$ cat src/rtl/deint_pkg.sv
// Shared deinterlacer types and constants.
// Latency: n/a (declarations only).
// Backpressure: n/a.
package deint_pkg;

    // Default pixel width used across the deinterlacer blocks.
    localparam int DEINT_DATA_W = 8;

    // Bob line sequencer phases: pass-through, interpolate, replay, duplicate bottom line.
    typedef enum logic [1:0] {
        ST_FIRST  = 2'd0,
        ST_INTERP = 2'd1,
        ST_REPLAY = 2'd2,
        ST_DUP    = 2'd3
    } bob_state_t;

endpackage

$ cat src/rtl/sum_div2.sv
// Floor average of two pixels: floor((a+b)/2) via a DATA_W+1 bit sum.
// Latency: combinational.
// Backpressure: none (pure function).
module sum_div2 #(
    parameter int DATA_W = 8
) (
    input  logic [DATA_W-1:0] a,
    input  logic [DATA_W-1:0] b,
    output logic [DATA_W-1:0] out
);

    logic [DATA_W:0] sum;

    // Extra carry bit keeps the sum exact; dropping bit 0 truncates toward zero.
    always_comb begin
        sum = {1'b0, a} + {1'b0, b};
        out = sum[DATA_W:1];
    end

endmodule

$ cat src/rtl/bob_line_sequencer.sv
// Bob deinterlacer: turns one field into a 2*LINES progressive frame using one line buffer.
// Latency: one cycle from accepted input (or replayed buffer read) to out_valid.
// Backpressure: single output register; holds while out_valid && !out_ready, in_ready low then and in REPLAY/DUP.
module bob_line_sequencer
    import deint_pkg::*;
#(
    parameter int DATA_W   = DEINT_DATA_W,
    parameter int LINE_LEN = 16,
    parameter int LINES    = 8
) (
    input  logic              clock,
    input  logic              reset,
    input  logic [DATA_W-1:0] in_data,
    input  logic              in_valid,
    output logic              in_ready,
    output logic [DATA_W-1:0] out_data,
    output logic              out_valid,
    input  logic              out_ready,
    output logic              out_interp,
    output logic              out_sol,
    output logic              out_sof
);

    localparam int COL_W  = (LINE_LEN > 1) ? $clog2(LINE_LEN) : 1;
    localparam int LINE_W = (LINES > 1) ? $clog2(LINES) : 1;

    logic [DATA_W-1:0] line_buf [LINE_LEN];
    bob_state_t        state;
    logic [COL_W-1:0]  col;
    logic [LINE_W-1:0] line;

    logic              load;
    logic              take_in;
    logic              emit;
    logic              last_col;
    logic              accepting_state;
    logic [DATA_W-1:0] buf_rd;
    logic [DATA_W-1:0] avg;
    logic [DATA_W-1:0] nxt_data;

    sum_div2 #(.DATA_W(DATA_W)) u_avg (
        .a   (buf_rd),
        .b   (in_data),
        .out (avg)
    );

    // Handshake and output-mux selection; reset masks in_ready so nothing is taken during the reset cycle.
    always_comb begin
        load            = !out_valid || out_ready;
        accepting_state = (state == ST_FIRST) || (state == ST_INTERP);
        in_ready        = !reset && accepting_state && load;
        take_in         = in_valid && in_ready;
        emit            = take_in || (!reset && load && !accepting_state);
        last_col        = (col == COL_W'(LINE_LEN - 1));
        buf_rd          = line_buf[col];
        nxt_data        = buf_rd;
        case (state)
            ST_FIRST:  nxt_data = in_data;
            ST_INTERP: nxt_data = avg;
            default:   nxt_data = buf_rd;
        endcase
    end

    // Line buffer: read-old/write-new at the same column; contents need no reset.
    always_ff @(posedge clock) begin
        if (take_in) begin
            line_buf[col] <= in_data;
        end
    end

    // Sequencer FSM, counters and output register; everything advances only when a pixel is loaded.
    always_ff @(posedge clock) begin
        if (reset) begin
            state      <= ST_FIRST;
            col        <= '0;
            line       <= '0;
            out_valid  <= 1'b0;
            out_data   <= '0;
            out_interp <= 1'b0;
            out_sol    <= 1'b0;
            out_sof    <= 1'b0;
        end else begin
            if (load) begin
                out_valid <= emit;
            end
            if (emit) begin
                out_data   <= nxt_data;
                out_interp <= (state == ST_INTERP);
                out_sol    <= (col == '0);
                out_sof    <= (state == ST_FIRST) && (col == '0);
                col        <= last_col ? '0 : col + COL_W'(1);
                if (last_col) begin
                    case (state)
                        ST_FIRST: begin
                            state <= ST_INTERP;
                            line  <= LINE_W'(1);
                        end
                        ST_INTERP: state <= ST_REPLAY;
                        ST_REPLAY: begin
                            if (line == LINE_W'(LINES - 1)) begin
                                state <= ST_DUP;
                            end else begin
                                line  <= line + LINE_W'(1);
                                state <= ST_INTERP;
                            end
                        end
                        default: begin
                            state <= ST_FIRST;
                            line  <= '0;
                        end
                    endcase
                end
            end
        end
    end

endmodule

$ cat config.mk
export PLATFORM = asap7
export DESIGN_NAME = bob_line_sequencer
export DESIGN_NICKNAME = d
export VERILOG_FILES = /design/src/rtl/deint_pkg.sv /design/src/rtl/sum_div2.sv /design/src/rtl/bob_line_sequencer.sv
export SDC_FILE = /design/constraint.sdc
export NUM_CORES = 1
export LEC_CHECK = 0
export BUFFER_PORTS_ARGS = -buffer_cell BUFx4_ASAP7_75t_R
export CELL_PAD_IN_SITES_DETAIL_PLACEMENT = 2
export CELL_PAD_IN_SITES_GLOBAL_PLACEMENT = 2
export CORE_ASPECT_RATIO = 0.7
export CORE_MARGIN = 1
export CORE_UTILIZATION = 23
export CORNER = TC
export CTS_BUF_LIST = BUFx2_ASAP7_75t_R
export CTS_CLUSTER_SIZE = 16
export DETAILED_ROUTE_END_ITERATION = 12
export PLACE_DENSITY = 0.51
export SLEW_MARGIN = 40
export SYNTH_ARGS = -nofsm -noshare
export SYNTH_HDL_FRONTEND = slang
export SYNTH_SLANG_ARGS = --single-unit
$ cat constraint.sdc
# times in ps, capacitances in fF
create_clock -name clock -period 860 [get_ports clock]
set_clock_uncertainty 5 [all_clocks]
set_input_delay 86 -clock clock [delete_from_list [all_inputs] [get_ports clock]]
set_output_delay 86 -clock clock [all_outputs]
set_load 2 [all_outputs]
$ cat asap7_excerpts/config.mk
# Some lines of asap7/config.mk
# A value set with ?= is a default, which the design's own settings replace.
export DONT_USE_CELLS          = *x1p*_ASAP7* *xp*_ASAP7*
export DONT_USE_CELLS          += SDF* ICG*
export MIN_ROUTING_LAYER       ?= M2
export MIN_CLK_ROUTING_LAYER   ?= M4
export MAX_ROUTING_LAYER       ?= M7
$ cat asap7_excerpts/tech.lef
# Some lines of asap7/lef/asap7_tech_1x_201209.lef
LAYER M1
  TYPE ROUTING ;
  DIRECTION VERTICAL ;
  PITCH 0.036 ;
  WIDTH 0.018 ;
END M1
LAYER M2
  TYPE ROUTING ;
  DIRECTION HORIZONTAL ;
  WIDTH 0.018 ;
  PITCH 0.045 0.036 ;
END M2
LAYER M3
  TYPE ROUTING ;
  DIRECTION VERTICAL ;
  PITCH 0.036 ;
  WIDTH 0.018 ;
END M3
LAYER M4
  TYPE ROUTING ;
  DIRECTION HORIZONTAL ;
  PITCH 0.048 ;
  WIDTH 0.024 ;
END M4
LAYER M5
  TYPE ROUTING ;
  DIRECTION VERTICAL ;
  PITCH 0.048 ;
  WIDTH 0.024 ;
END M5
LAYER M6
  TYPE ROUTING ;
  DIRECTION HORIZONTAL ;
  PITCH 0.064 ;
  WIDTH 0.032 ;
END M6
LAYER M7
  TYPE ROUTING ;
  DIRECTION VERTICAL ;
  PITCH 0.064 ;
  WIDTH 0.032 ;
  TYPE ROUTING ;
  DIRECTION VERTICAL ;
END M7
# Some lines of asap7/lef/asap7sc7p5t_28_R_1x_220121a.lef
SITE asap7sc7p5t
  CLASS CORE ;
  SIZE 0.054 BY 0.270 ;
END asap7sc7p5t
$ cat asap7_excerpts/setRC.tcl
# Some lines of asap7/setRC.tcl
# kohm/um and fF/um, for estimates until the routed wires are extracted.
set_layer_rc -layer M2 -resistance 4.62311E-02 -capacitance 1.84542E-01
set_layer_rc -layer M3 -resistance 3.63251E-02 -capacitance 1.53955E-01
set_layer_rc -layer M4 -resistance 2.03083E-02 -capacitance 1.89434E-01
set_layer_rc -layer M5 -resistance 1.93005E-02 -capacitance 1.71593E-01
set_layer_rc -layer M6 -resistance 1.18619E-02 -capacitance 1.76146E-01
set_layer_rc -layer M7 -resistance 1.25311E-02 -capacitance 1.47030E-01
set_wire_rc -signal -resistance 3.23151E-02 -capacitance 1.73323E-01
set_wire_rc -clock -resistance 5.13971E-02 -capacitance 1.44549E-01
$ cat asap7_excerpts/cells.lib
/* Parts of the Liberty data used for synthesis and timing (excerpt, values as in the source).
   Cells: for some kinds of gate, the type with the most instances after synthesis of the first run.
   Some cells of the worst setup path after synthesis of the first run are included. Delay tables
   are given for some arcs of that path. Where several tables fit an arc's edges, the slowest sets
   its delay; tables that set no delay on this path are left out. Further tables are examples, with
   their first few index points only. All files have the units and conditions of the first.
   Everything else is left out. */
/* asap7/lib/NLDM/asap7sc7p5t_AO_RVT_TT_nldm_211120.lib.gz */
library (asap7sc7p5t_AO_RVT_TT_nldm_211120) {
  delay_model : table_lookup;
  capacitive_load_unit (1,ff);
  leakage_power_unit : "1pW";
  time_unit : "1ps";
  voltage_unit : "1V";
  nom_temperature : 25;
  nom_voltage : 0.7;
  operating_conditions (PVT_0P7V_25C) {
    process : 1;
    temperature : 25;
    voltage : 0.7;
  }
  lu_table_template (delay_template_7x7_x1) {
    variable_1 : input_net_transition;
    variable_2 : total_output_net_capacitance;
  }
  power_lut_template (power_template_7x7_x1) {
    variable_1 : input_transition_time;
    variable_2 : total_output_net_capacitance;
  }
  cell (AO21x1_ASAP7_75t_R) {
    area : 0.08748;
    leakage_power () {
      value : 121.333;
    }
    pin (Y) {
      direction : output;
      function : "(A1 * A2) + (B)";
      max_capacitance : 46.08;
      internal_power () {
        related_pin : "B";
        when : "(!A1 * !A2)";
        rise_power (power_template_7x7_x1) {
          index_1 ("5, 10, 20");
          index_2 ("0.72, 1.44");
          values ( \
            "0.101072, 0.105126", \
            "0.096912, 0.100737", \
            "0.092836, 0.0960597" \
          );
        }
      }
    }
    pin (A1) {
      direction : input;
      capacitance : 0.556025;
      rise_capacitance : 0.556025;
      fall_capacitance : 0.547479;
    }
    pin (A2) {
      direction : input;
      capacitance : 0.57002;
      rise_capacitance : 0.57002;
      fall_capacitance : 0.56961;
    }
    pin (B) {
      direction : input;
      capacitance : 0.570737;
      rise_capacitance : 0.56451;
      fall_capacitance : 0.570737;
    }
  }
  cell (AOI211x1_ASAP7_75t_R) {
    area : 0.17496;
    pin (Y) {
      direction : output;
      function : "(!A1 * !B * !C) + (!A2 * !B * !C)";
      max_capacitance : 46.08;
      timing () {
        related_pin : "A2";
        timing_sense : negative_unate;
        timing_type : combinational;
        cell_fall (delay_template_7x7_x1) {
          index_1 ("5, 10, 20, 40, 80, 160, 320");
          index_2 ("0.72, 1.44, 2.88, 5.76, 11.52, 23.04, 46.08");
          values ( \
            "14.7871, 19.052, 27.4202, 43.9233, 76.7217, 142.139, 272.87", \
            "16.3811, 20.6297, 28.9657, 45.4955, 78.2914, 143.686, 274.422", \
            "19.4833, 23.7347, 32.1728, 48.5665, 81.4881, 146.805, 277.43", \
            "25.1845, 30.3451, 38.8025, 55.4117, 88.0605, 153.301, 283.954", \
            "33.5238, 40.0553, 50.7297, 68.9828, 101.605, 167.002, 297.316", \
            "44.9018, 53.3038, 67.5966, 91.6459, 128.98, 193.675, 324.518", \
            "61.1453, 72.1256, 91.0619, 122.07, 171.999, 248.48, 379.254" \
          );
        }
      }
    }
    pin (A1) {
      direction : input;
      capacitance : 0.821352;
      rise_capacitance : 0.813361;
      fall_capacitance : 0.821352;
    }
    pin (A2) {
      direction : input;
      capacitance : 0.905058;
      rise_capacitance : 0.889274;
      fall_capacitance : 0.905058;
    }
    pin (B) {
      direction : input;
      capacitance : 0.880672;
      rise_capacitance : 0.866963;
      fall_capacitance : 0.880672;
    }
    pin (C) {
      direction : input;
      capacitance : 0.96419;
      rise_capacitance : 0.96419;
      fall_capacitance : 0.96351;
    }
  }
}
/* asap7/lib/NLDM/asap7sc7p5t_SEQ_RVT_TT_nldm_220123.lib */
library (asap7sc7p5t_SEQ_RVT_TT_nldm_220123) {
  lu_table_template (delay_template_7x7) {
    variable_1 : input_net_transition;
    variable_2 : total_output_net_capacitance;
  }
  power_lut_template (passive_power_template_7x1) {
    variable_1 : input_transition_time;
  }
  cell (DFFHQNx1_ASAP7_75t_R) {
    area : 0.2916;
    leakage_power () {
      value : 229.737;
    }
    pin (QN) {
      direction : output;
      function : "IQN";
      max_capacitance : 46.08;
      timing () {
        related_pin : "CLK";
        timing_sense : non_unate;
        timing_type : rising_edge;
        cell_rise (delay_template_7x7) {
          index_1 ("5, 10, 20, 40, 80, 160, 320");
          index_2 ("0.72, 1.44, 2.88, 5.76, 11.52, 23.04, 46.08");
          values ( \
            "46.8856, 51.7585, 59.6949, 73.0025, 96.6372, 142.289, 233.065", \
            "48.6113, 53.4897, 61.4278, 74.7336, 98.3684, 144.016, 234.801", \
            "51.8696, 56.7494, 64.6866, 77.9935, 101.628, 147.28, 238.056", \
            "57.2704, 62.1524, 70.0953, 83.3979, 107.046, 152.682, 243.462", \
            "64.7174, 69.5804, 77.5282, 90.8352, 114.478, 160.117, 250.894", \
            "74.8327, 79.7006, 87.6505, 100.964, 124.6, 170.263, 261.046", \
            "88.0252, 92.9301, 100.866, 114.184, 137.832, 183.475, 274.383" \
          );
        }
      }
    }
    pin (CLK) {
      direction : input;
      capacitance : 0.474736;
      rise_capacitance : 0.474467;
      fall_capacitance : 0.474736;
      internal_power () {
        when : "(!D * !QN)";
        fall_power (passive_power_template_7x1) {
          index_1 ("5, 10");
          values ( \
            "0.573837, 0.570405" \
          );
        }
      }
    }
    pin (D) {
      direction : input;
      capacitance : 0.558822;
      rise_capacitance : 0.558822;
      fall_capacitance : 0.555706;
    }
    ff (IQN,IQNN) {
      clocked_on : "CLK";
      next_state : "!D";
    }
  }
}
/* asap7/lib/NLDM/asap7sc7p5t_SIMPLE_RVT_TT_nldm_211120.lib.gz */
library (asap7sc7p5t_SIMPLE_RVT_TT_nldm_211120) {
  lu_table_template (delay_template_7x7_x1) {
    variable_1 : input_net_transition;
    variable_2 : total_output_net_capacitance;
  }
  cell (FAx1_ASAP7_75t_R) {
    area : 0.20412;
    pin (CON) {
      direction : output;
      function : "(!A * !B) + (!A * !CI) + (!B * !CI)";
      max_capacitance : 46.08;
      timing () {
        related_pin : "CI";
        timing_sense : negative_unate;
        timing_type : combinational;
        when : "(!A * B)";
        cell_rise (delay_template_7x7_x1) {
          index_1 ("5, 10, 20, 40, 80, 160, 320");
          index_2 ("0.72, 1.44, 2.88, 5.76, 11.52, 23.04, 46.08");
          values ( \
            "18.5292, 24.3588, 35.7799, 58.4032, 103.493, 193.529, 373.62", \
            "20.0723, 25.8776, 37.3081, 60.1437, 105.255, 195.299, 375.353", \
            "23.0903, 28.9828, 40.3977, 63.193, 108.287, 198.24, 378.392", \
            "29.4827, 35.5839, 47.0042, 69.6555, 114.823, 204.723, 384.704", \
            "38.4409, 46.6601, 60.2238, 83.0802, 127.573, 217.715, 398.184", \
            "50.8361, 61.5532, 79.7082, 108.747, 155.583, 244.996, 424.536", \
            "67.4513, 81.5754, 105.874, 144.815, 205.82, 300.854, 479.231" \
          );
        }
      }
    }
    pin (SN) {
      direction : output;
      function : "(A * B * !CI) + (A * !B * CI) + (!A * B * CI) + (!A * !B * !CI)";
      max_capacitance : 46.08;
    }
    pin (A) {
      direction : input;
      capacitance : 1.82696;
      rise_capacitance : 1.82329;
      fall_capacitance : 1.82696;
    }
    pin (B) {
      direction : input;
      capacitance : 1.99671;
      rise_capacitance : 1.99586;
      fall_capacitance : 1.99671;
    }
    pin (CI) {
      direction : input;
      capacitance : 1.49446;
      rise_capacitance : 1.4923;
      fall_capacitance : 1.49446;
    }
  }
  cell (NOR2x1_ASAP7_75t_R) {
    area : 0.08748;
    leakage_power () {
      value : 82.0628;
    }
    pin (Y) {
      direction : output;
      function : "(!A * !B)";
      max_capacitance : 46.08;
    }
    pin (A) {
      direction : input;
      capacitance : 1.00136;
      rise_capacitance : 0.963743;
      fall_capacitance : 1.00136;
    }
    pin (B) {
      direction : input;
      capacitance : 1.01718;
      rise_capacitance : 1.01718;
      fall_capacitance : 1.01471;
    }
  }
}
=== After elaboration in Yosys (flattened, before gate mapping) ===
Memories as Yosys holds them, arrays and structs flattened. A register that Yosys moved wholly into a read port is not among the register bits.
Index checks and enable logic that the tools add are counted.

* $add $sub $neg: 3
* Equal/unequal tests: 5
* Muxes and demuxes: 10
* Bitwise operators: 1
* Reduce and logical (&&, ||, !) cells: 16

{| class="wikitable"
|+ Operators by type and width
! operator !! count
|-
| $pmux W8 S2 || 1
|-
| $mux W4 || 3
|-
| $add A8 B8 Y9 || 1
|-
| $pmux W3 S3 || 1
|-
| $logic_and A1 B1 Y1 || 6
|-
| $pmux W2 S3 || 1
|-
| $add A4 B1 Y4 const B || 1
|-
| $eq A4 B4 Y1 const B || 1
|-
| $logic_not A4 Y1 || 1
|-
| $reduce_and A4 Y1 || 1
|-
| $add A3 B1 Y3 const B || 1
|-
| $eq A3 B3 Y1 const B || 1
|-
| $logic_not A1 Y1 || 3
|-
| $logic_or A1 B1 Y1 || 3
|-
| $mux W3 || 1
|-
| $eq A2 B1 Y1 const B || 1
|-
| $eq A2 B2 Y1 const B || 1
|-
| $logic_not A2 Y1 || 1
|-
| $mux W1 || 2
|-
| $mux W2 || 1
|-
| $ne A2 B2 Y1 const B || 1
|-
| $reduce_and A2 Y1 || 1
|-
| $not A1 Y1 || 1
|}

* Register bits after elaboration: 21
* Memory bits (writable): 128
* Output and inout port bits: 13
* Logic and storage cells: 44
* Memories kept: 1

{| class="wikitable"
|+ Memory list
! name !! words !! width !! read ports !! clocked after Yosys merged registers in !! wr ports !! line !! source
|-
| line_buf || 16 || 8 || 1 || 1 || 1 || bob_line_sequencer.sv:27 || <nowiki>logic [DATA_W-1:0] line_buf [LINE_LEN];</nowiki>
|}

=== Depth between registers and ports, before layout ===
Gate-level depths: netlist of the first run.

* Depth in word-level cells: 8
* Gate-level depth with buffers: 14
* Gate-level depth less buffers: 12

=== Hierarchy ===
From an unflattened synthesis of the first run, not the netlist that was laid out.

* Cells, all modules: 881
* Area total of the unflattened synthesis: 111.960 µm²

{| class="wikitable"
|+ By module, submodules not included
! module !! times used !! cells an instance !! area each (µm²) !! sequential area each (µm²)
|-
| bob_line_sequencer || 1 || 839 || 106.886 || 44.615
|-
| sum_div2 || 1 || 42 || 5.074 || 0.000
|}

=== Worst setup path after synthesis of the first run ===
Ideal clock, no wire load.

* Kind: register to register
* From: register (tool-made name)
* To: register out_data[5]
* Arrival: 422.3 ps
* Data required time: 840.0 ps
* Setup slack: 417.7 ps
* Cell stages (with the launch flop): 15
* Buffers on the path: 2
* Period minus slack after synthesis: 442.3 ps
* Cell sequence: DFFHQNx1 -> BUFx12f -> INVx3 -> BUFx3 -> AO21x1 -> AO32x1 -> OAI22x1 -> INVx1 -> FAx1 -> MAJx2 -> MAJx2 -> AOI211x1 -> OR4x1 -> AO32x1 -> INVx2

{| class="wikitable"
|+ RTL lines
! element !! line !! source
|-
| end signal: assignment || bob_line_sequencer.sv:87 || <nowiki>out_data <= nxt_data;</nowiki>
|-
| end: declaration || bob_line_sequencer.sv:16 || <nowiki>output logic [DATA_W-1:0] out_data,</nowiki>
|}

=== Use of the excerpt's cells after synthesis of the first run ===
{| class="wikitable"
|+ Instances and area
! library cell !! count !! area of all instances (µm²)
|-
| DFFHQNx1 || 153 || 44.615
|-
| AO21x1 || 139 || 12.160
|-
| NOR2x1 || 105 || 9.185
|-
| FAx1 || 1 || 0.204
|-
| AOI211x1 || 1 || 0.175
|-
| other types (37) || 488 || 45.183
|-
| all cells || 887 || 111.522
|}

=== Slew, load and delay along the worst setup path after synthesis of the first run ===
Ideal clock, no wire load.

* Kind: register to register
* Launch clock arrival: 0.0 ps

{| class="wikitable"
|+ Arcs
! library cell !! arc !! edge in and out !! slew at the input (ps) !! fanout !! load (fF) !! cell delay (ps)
|-
| DFFHQNx1 || CLK->QN || rise->rise || 0.0 || 2 || 2.88 || 57.9
|-
| BUFx12f || A->Y || rise->rise || 37.1 || 10 || 11.51 || 27.0
|-
| INVx3 || A->Y || rise->fall || 14.8 || 10 || 6.26 || 13.7
|-
| BUFx3 || A->Y || fall->fall || 17.1 || 10 || 4.96 || 25.9
|-
| AO21x1 || A2->Y || fall->fall || 15.8 || 1 || 0.44 || 20.9
|-
| AO32x1 || B1->Y || fall->fall || 8.4 || 1 || 1.11 || 31.0
|-
| OAI22x1 || B2->Y || fall->rise || 14.5 || 4 || 2.69 || 22.9
|-
| INVx1 || A->Y || rise->fall || 35.6 || 1 || 1.49 || 17.1
|-
| FAx1 || CI->CON || fall->rise || 18.7 || 2 || 2.06 || 33.5
|-
| MAJx2 || B->Y || rise->rise || 55.8 || 1 || 0.96 || 36.8
|-
| MAJx2 || C->Y || rise->rise || 11.6 || 3 || 2.82 || 28.3
|-
| AOI211x1 || A2->Y || rise->fall || 19.0 || 2 || 1.72 || 25.1
|-
| OR4x1 || D->Y || fall->fall || 33.7 || 1 || 0.46 || 40.4
|-
| AO32x1 || A3->Y || fall->fall || 12.4 || 1 || 1.19 || 34.1
|-
| INVx2 || A->Y || fall->rise || 15.0 || 1 || 0.56 || 7.6
|}

* Arrival: 422.3 ps
* Data required time: 840.0 ps
* Setup slack: 417.7 ps

==> results of run 1 <==
[final timing paths]
check | from | endpoint | slack, ps | cells after the start
setup / recovery | flop | out_data[5] | 293 | 13
hold / removal | in_valid | out_valid | 17 | 2
setup reg to reg | flop | out_data[5] | 293 | 13
hold reg to reg | line[2] | line[2] | 46 | 1
[flip-flops by register name, indices dropped and copies added, names as in the netlist, named ones only]
register    cells
line_buf      128
state           2
out_interp      1
out_data        8
out_valid       1
line            3
out_sof         1
col             4
out_sol         1
[logic make-up after synthesis]
group,Yosys count,synth area share
simple gates,293,0.232
buf+inv,144,0.0817
fa+ha+maj,7,0.00889
compound gates,279,0.262
xor+xnor,11,0.0159
flops,153,0.400
[final cells by class]
type / instances / share of cell area
clock buffers: 17 / 0.0106
clock inverters: 15 / 0.0128
inverters: 79 / 0.0302
multi-input cells: 590 / 0.496
flip-flops and latches: 153 / 0.383
well taps: 168 / 0.0420
repair buffers: 29 / 0.0253
[cell usage in the layout, fill, tap and decap left out, types with 2 or more instances in the layout]
cell,netlist,final
DFFHQNx1,153,151
AO21x1,139,139
NOR2x1,105,105
NAND2x1,82,82
INVx1,76,76
OA211x2,50,50
OA21x2,50,50
AND2x2,44,44
BUFx4,0,24
OR3x1,23,23
AND3x1,19,19
BUFx2,48,17
OR2x2,12,12
INVx2,2,7
AO221x1,7,7
XNOR2x2,7,7
AO32x1,6,6
OAI21x1,6,6
MAJx2,6,6
AOI21x1,4,4
AO211x2,4,4
INVx5,0,4
BUFx3,12,4
INVx3,1,3
AOI221x1,3,3
XOR2x2,3,3
AND4x1,2,2
OA31x2,2,2
AO22x1,2,2
OR4x1,2,2
OR5x1,2,2
INVx6,0,2
[per-layer routing]
layer	global-route usage	wire length, µm	vias up	part of all wire
M6	0	0	0	0
M5	0.0122	46	0	0.015
M4	0.0121	77	41	0.025
M1	-	-	2931	-
M7	0	0	-	0
M3	0.105	1210	167	0.40
M2	0.187	1710	4541	0.56
[cell usage after synthesis (2+ instances only)]
library cell,n
XOR2x2,3
AO21x1,139
INVx1,76
AOI21x1,4
MAJx2,6
OA31x2,2
OR5x1,2
AO22x1,2
OR3x1,23
OA21x2,50
XNOR2x2,7
AO32x1,6
AO221x1,7
DFFHQNx1,153
OR2x2,12
BUFx3,12
NAND2x1,82
NOR2x1,105
OA211x2,50
OR4x1,2
INVx2,2
AOI221x1,3
AND4x1,2
OAI21x1,6
AO211x2,4
BUFx12f,3
AND3x1,19
AND2x2,44
BUFx2,48
[stage by stage]
step / instance area (µm²) / hold WS (ps) / std cells / util
2_1_floorplan: 112 / 45.6 / 887 / -
6_report: 117 / 16.7 / 1051 / 0.245
3_5_place_dp: 114 / 48.4 / 1019 / 0.240
5_1_grt: 117 / 2.62 / 1051 / 0.245
3_3_place_gp: 114 / 47.4 / 1019 / 0.240
4_1_cts: 117 / 8.49 / 1051 / 0.245
[worst max-delay path: cells and delay by family (launching register included)]
family	cells	cell delay (ps)
compound gates	5	143
fa+ha+maj	3	105
buf+inv	3	84
flops	1	135
simple gates	2	74
[where the power goes]
group	internal (µW)	switching, µW	total [µW]	leakage, µW
sequential	231	12.7	244	0.0334
clock	28.6	87.6	116	0.00263
combinational	51.0	43.0	94.1	0.0683
==> flow_summary.toml, run 1 <==
[clock_network]
cts_tree = "built"
numCtsBuffers = 17
hold_buffers = 0
cts.clk_slew.worst_paths_ps = 47
cts_resized = 0
clock_latency_ps = 93
postCtsSetupBuffers = 0
clock-root-buffer = "BUFx2"
cts_max_level = 4
cts.sinks = 153
cts.path.max_buffers = 2

[floorplanning]
die_area_um2 = 578
core_area_um2 = 475
initial_core_util = 0.235
die_height_um = 20.4
die-width_um = 28.3
num_rows = 67
io_pins = 25

[sta]
final.setup.tns_ps = 0
setup_ws_ps = 293
worstMarginPinSlew_ps = 164
finalHoldViolations = 0
fin_crit_sh = 0.659
clock.fmax_mhz = 1760
layout_min_cycle_time_ps = 567
relSlewSlack = 0.489
report.final.setup_viol = 0
slew_viol_final = 0
grt_setup_unrepaired = "no"

[global_route]
grt_usage = 0.0646
grt_pass1_wl_um = 4450
grt_start_max_net_pins = 44
overflow = 0
grt_pass1_vias = 7170

[cells_and_area]
diodes = 0
syn_to_final_growth_pct = 4.50
fin_nets = 883
seqCellArea_um2 = 44.7
drive_gt1_frac = 0.280
fill_cells = 2353
multiInputGateArea_um2 = 57.8

[setup_path]
slowest_delay_ps = 135
crit_fanout = 43
cp_slowest_cell = "DFFHQNx3"
worst-setup-path-type = "flop to flop"
arrival_ps = 641
crit_path_end_kind = "flop"
path_cells = "BUFx6f > AND2x2 > AO211x2 > AO32x1 > OAI22x1 > INVx1 > FAx1 > MAJx2 > MAJx2 > AOI211x1 > OR4x1 > AO32x1 > INVx2"
cp-start-kind = "flop"
crit_required_ps = 935

[drt]
first_pass_iters = 4
dr.first_iter.drc_count = 157
vias_per_cell = 7.31
ant_nets = 0
route.vias.total = 7680
finalWirelength_um = 3040
wl_per_cell_um = 2.89
drc_errors = 0

[logic_synthesis]
synth_seq_cells = 153
syn-num-nets = 900
yosys.cell_types.count = 42
avgSynthCellArea_um2 = 0.126
synthesis.area_um2 = 112
synth_seq_area_share = 0.400
synth_top_area_frac = 0.400
synth-async-reset-ratio = 0
syn_inst = 887
synth-main-ff-cell = "DFFHQNx1"
yosys_warnings = 1
synth_area_leader_cell = "DFFHQNx1"
synthTopCellsByArea = "DFFHQNx1, AO21x1, NOR2x1"

[placement]
port_buffers = 24
dp_slack_ps = 296
dp_hpwl_um = 2100
gp_congestion = 0.545

[power_and_ir_drop]
power_uw = 454
p_per_area_nw_per_um2 = 3890
cellLeakagePower_uw = 0.104
ir_drop_mv = 1.10

[status]
status = "finished clean"

[worst_hold_path]
worstHoldPathType = "primary input to flop"

[run]
max_cap_violations = 0
Power figures use the tool's default switching activity.
==> run 2: changes to the inputs <==
ABC_AREA = 1   (was not set)
PLACE_DENSITY = 0.53   (was 0.51)
clock period = 470 ps   (was 860 ps; I/O delays follow)
==> run 2 against run 1 <==
- first-iteration DRC count shrank 36%
- clock power rose by 84%
- core utilization grew 0.61 points
- total power increased by 88%
- global-route usage increased by 0.23 points
- final area grew 17%
- final cell count is 21% higher
- register-to-register slack got worse by 270 ps
- die area is 12% higher
- critical path type unchanged
- largest power group unchanged
==> flow_summary.toml, run 2 <==
[logic_synthesis]
yosys.cell_types.count = 35
synth-async-reset-ratio = 0
synthesis.area_um2 = 127
synthTopCellsByCount = "NAND2x1, DFFHQNx1, OA21x2"
syn-num-nets = 1045
yosysMostFrequentCell = "NAND2x1"
synthTopCellsByArea = "DFFHQNx1, NAND2x1, OA21x2"
avgSynthCellArea_um2 = 0.123
synth_seq_area_share = 0.353
synth_seq_cells = 153
synth_top_area_frac = 0.353
syn_inst = 1032
synth_area_leader_cell = "DFFHQNx1"
synth-main-ff-cell = "DFFHQNx1"
yosys_warnings = 1

[floorplanning]
io_pins = 25
die-width_um = 30.0
die_height_um = 21.6
initial_core_util = 0.233
core_area_um2 = 544
num_rows = 72
die_area_um2 = 650

[clock_network]
clock_latency_ps = 94
clock-root-buffer = "BUFx2"
cts_max_level = 4
numCtsBuffers = 17
cts.sinks = 153
cts.clk_slew.worst_paths_ps = 45
cts.path.max_buffers = 2
cts_tree = "built"

[setup_path]
critPathBufInv = 3
slowest_delay_ps = 79
crit_required_ps = 541
cp-start-kind = "flop"
worst-setup-path-type = "flop to flop"
arrival_ps = 516
rrSetupSlack_ps = 25
crit_family = "simple AND/OR/NAND/NOR gates"
crit_path_end_kind = "flop"
path_cells = "BUFx6f > AOI21x1 > AOI21x1 > NAND2x1 > INVx1 > NOR2x1 > NOR2x1 > FAx1 > INVx1 > NOR3x1 > OAI21x1 > NOR2x1 > OAI21x1 > AOI21x1"
r2r_end = "out_data[5]"
crit_fanout = 32
cp_slowest_cell = "DFFHQNx2"
worstSetupPathDepth = 14
r2r.worst_path.cells = 14
crit_end = "out_data[5]"

[drt]
wl_m3_um = 1480
ant_nets = 0
vias_per_cell = 7.00
route.vias.total = 8885
dr.first_iter.drc_count = 101
wl_m2_um = 1870
drc_errors = 0
first_pass_iters = 3
finalWirelength_um = 3500
wl_per_cell_um = 2.76
wl_m4_um = 112

[placement]
placed_cells = 1197
dp_hpwl_um = 2430
gp_congestion = 0.549
port_buffers = 24

[cells_and_area]
seqCellArea_um2 = 44.7
diodes = 0
final_cell_mix = "NAND2x1, DFFHQNx1, OA21x2"
final_common_cell = "NAND2x1"
fill_cells = 2812
multiInputGateArea_um2 = 70.5
largest_register = "line_buf"
syn_to_final_growth_pct = 8.09
largest_registers = "line_buf: 128 flops, out_data: 8 flops, col: 4 flops"
drive_gt1_frac = 0.270
instances_no_fill = 1269
fin_nets = 1088
largest_register_ffs = 128

[sta]
grt_setup_unrepaired = "no"
worstMarginPinSlew_ps = 180
layout_min_cycle_time_ps = 445
relSlewSlack = 0.437
final.setup.tns_ps = 0
finalHoldViolations = 0
clock.fmax_mhz = 2250
slew_viol_final = 0
fin_crit_sh = 0.947
report.final.setup_viol = 0

[global_route]
grt_start_max_net_pins = 39
grt_pass1_vias = 8177
overflow = 0
grt_usage = 0.0669
grt_pass1_wl_um = 5100

[worst_hold_path]
worstHoldPathType = "primary input to flop"
min_delay_path_depth = 5

[power_and_ir_drop]
ir_drop_mv = 1.29
cellLeakagePower_uw = 0.130
p_per_area_nw_per_um2 = 6230

[run]
max_cap_violations = 0

[status]
status = "finished clean"
## run 2: cell count changes in the layout (fill, tap and decap cells not counted), sizes merged, moves of 8 or more
| cell | previous run | this run |
|---|---|---|
| OA211 | 50 | 5 |
| XNOR2 | 8 | 0 |
| NAND2 | 82 | 173 |
| BUF | 46 | 104 |
| OR3 | 23 | 1 |
| AND3 | 19 | 11 |
| OA21 | 50 | 113 |
| NAND3 | 1 | 9 |
| AO21 | 140 | 76 |
| AOI21 | 4 | 88 |
| OR2 | 12 | 0 |
| AND2 | 44 | 34 |
| INV | 93 | 132 |
| OAI21 | 6 | 66 |
## run 2: cells by family after synthesis
logic type | count (synthesis) | synth area share
AO/OA/AOI/OAI | 358 | 0.303
AND/OR/NAND/NOR | 334 | 0.244
buffers and inverters | 180 | 0.0916
flip-flops | 153 | 0.353
XOR/XNOR | 5 | 0.00645
adder cells (fa/ha/maj) | 2 | 0.00265
## run 2: worst register-to-register path: stages, from the launching register on
cell	delay [ps]
DFFHQNx2	79
BUFx6f	36
AOI21x1	61
AOI21x1	15
NAND2x1	19
INVx1	13
NOR2x1	24
NOR2x1	29
FAx1	49
INVx1	27
NOR3x1	19
OAI21x1	16
NOR2x1	15
OAI21x1	12
AOI21x1	13
## run 2: area by class of cell
| cell class | instances | share of cell area |
|---|---|---|
| Clock buffer | 18 | 0.00959 |
| Timing Repair Buffer | 86 | 0.0621 |
| Tap cell | 181 | 0.0386 |
| Sequential cell | 153 | 0.326 |
| Inverter | 118 | 0.0390 |
| Clock inverter | 14 | 0.00906 |
| Multi-Input combinational cell | 699 | 0.515 |
## run 2: per-stage QoR
step           utilization  hold slack [ps]  cell area (µm²)  total power, µW  setup WS, ps
3_5_place_dp         0.240             59.6              130              651          35.6
4_1_cts              0.247           0.0397              134              859          26.8
2_1_floorplan            -             52.8              127              623          64.9
5_1_grt              0.252             2.19              137              887          2.87
3_3_place_gp         0.240             57.9              130              651          40.6
6_report             0.252             14.6              137              852          24.9
## run 2: repair_timing
| item | CTS | global route |
|---|---|---|
| gates resized for setup | 0 | 2 |
| setup buffers | 0 | 3 |
| endpoints found under the hold margin | 100 | 14 |
| setup endpoints to repair | 0 | 2 |
| hold buffers | 21 | 4 |
## run 2: report_power, final
| group | internal (µW) | switching (µW) | total [µW] |
|---|---|---|---|
| combinational | 86.1 | 124 | 210 |
| sequential | 414 | 14.1 | 428 |
| clock | 53.7 | 159 | 213 |
| total | 554 | 298 | 852 |
## run 2: per-layer routing
layer / global-route usage / vias up / share of wire
M4: 0.0152 / 40 / 0.032
M1: - / 3416 / -
M2: 0.183 / 5252 / 0.53
M3: 0.117 / 177 / 0.42
M5: 0.0106 / 0 / 0.011
M7: 0 / - / 0
M6: 0 / 0 / 0
## run 2: worst min-delay path by stage
stage               start        endpoint  slack, ps
2_1_floorplan  in_data[0]  line_buf[7][0]         53
3_3_place_gp      out_sof         out_sof         58
3_5_place_dp      out_sof         out_sof         60
4_1_cts        in_data[5]  line_buf[3][5]       0.04
5_1_grt         out_ready       out_valid          2
6_report        out_ready       out_valid         15
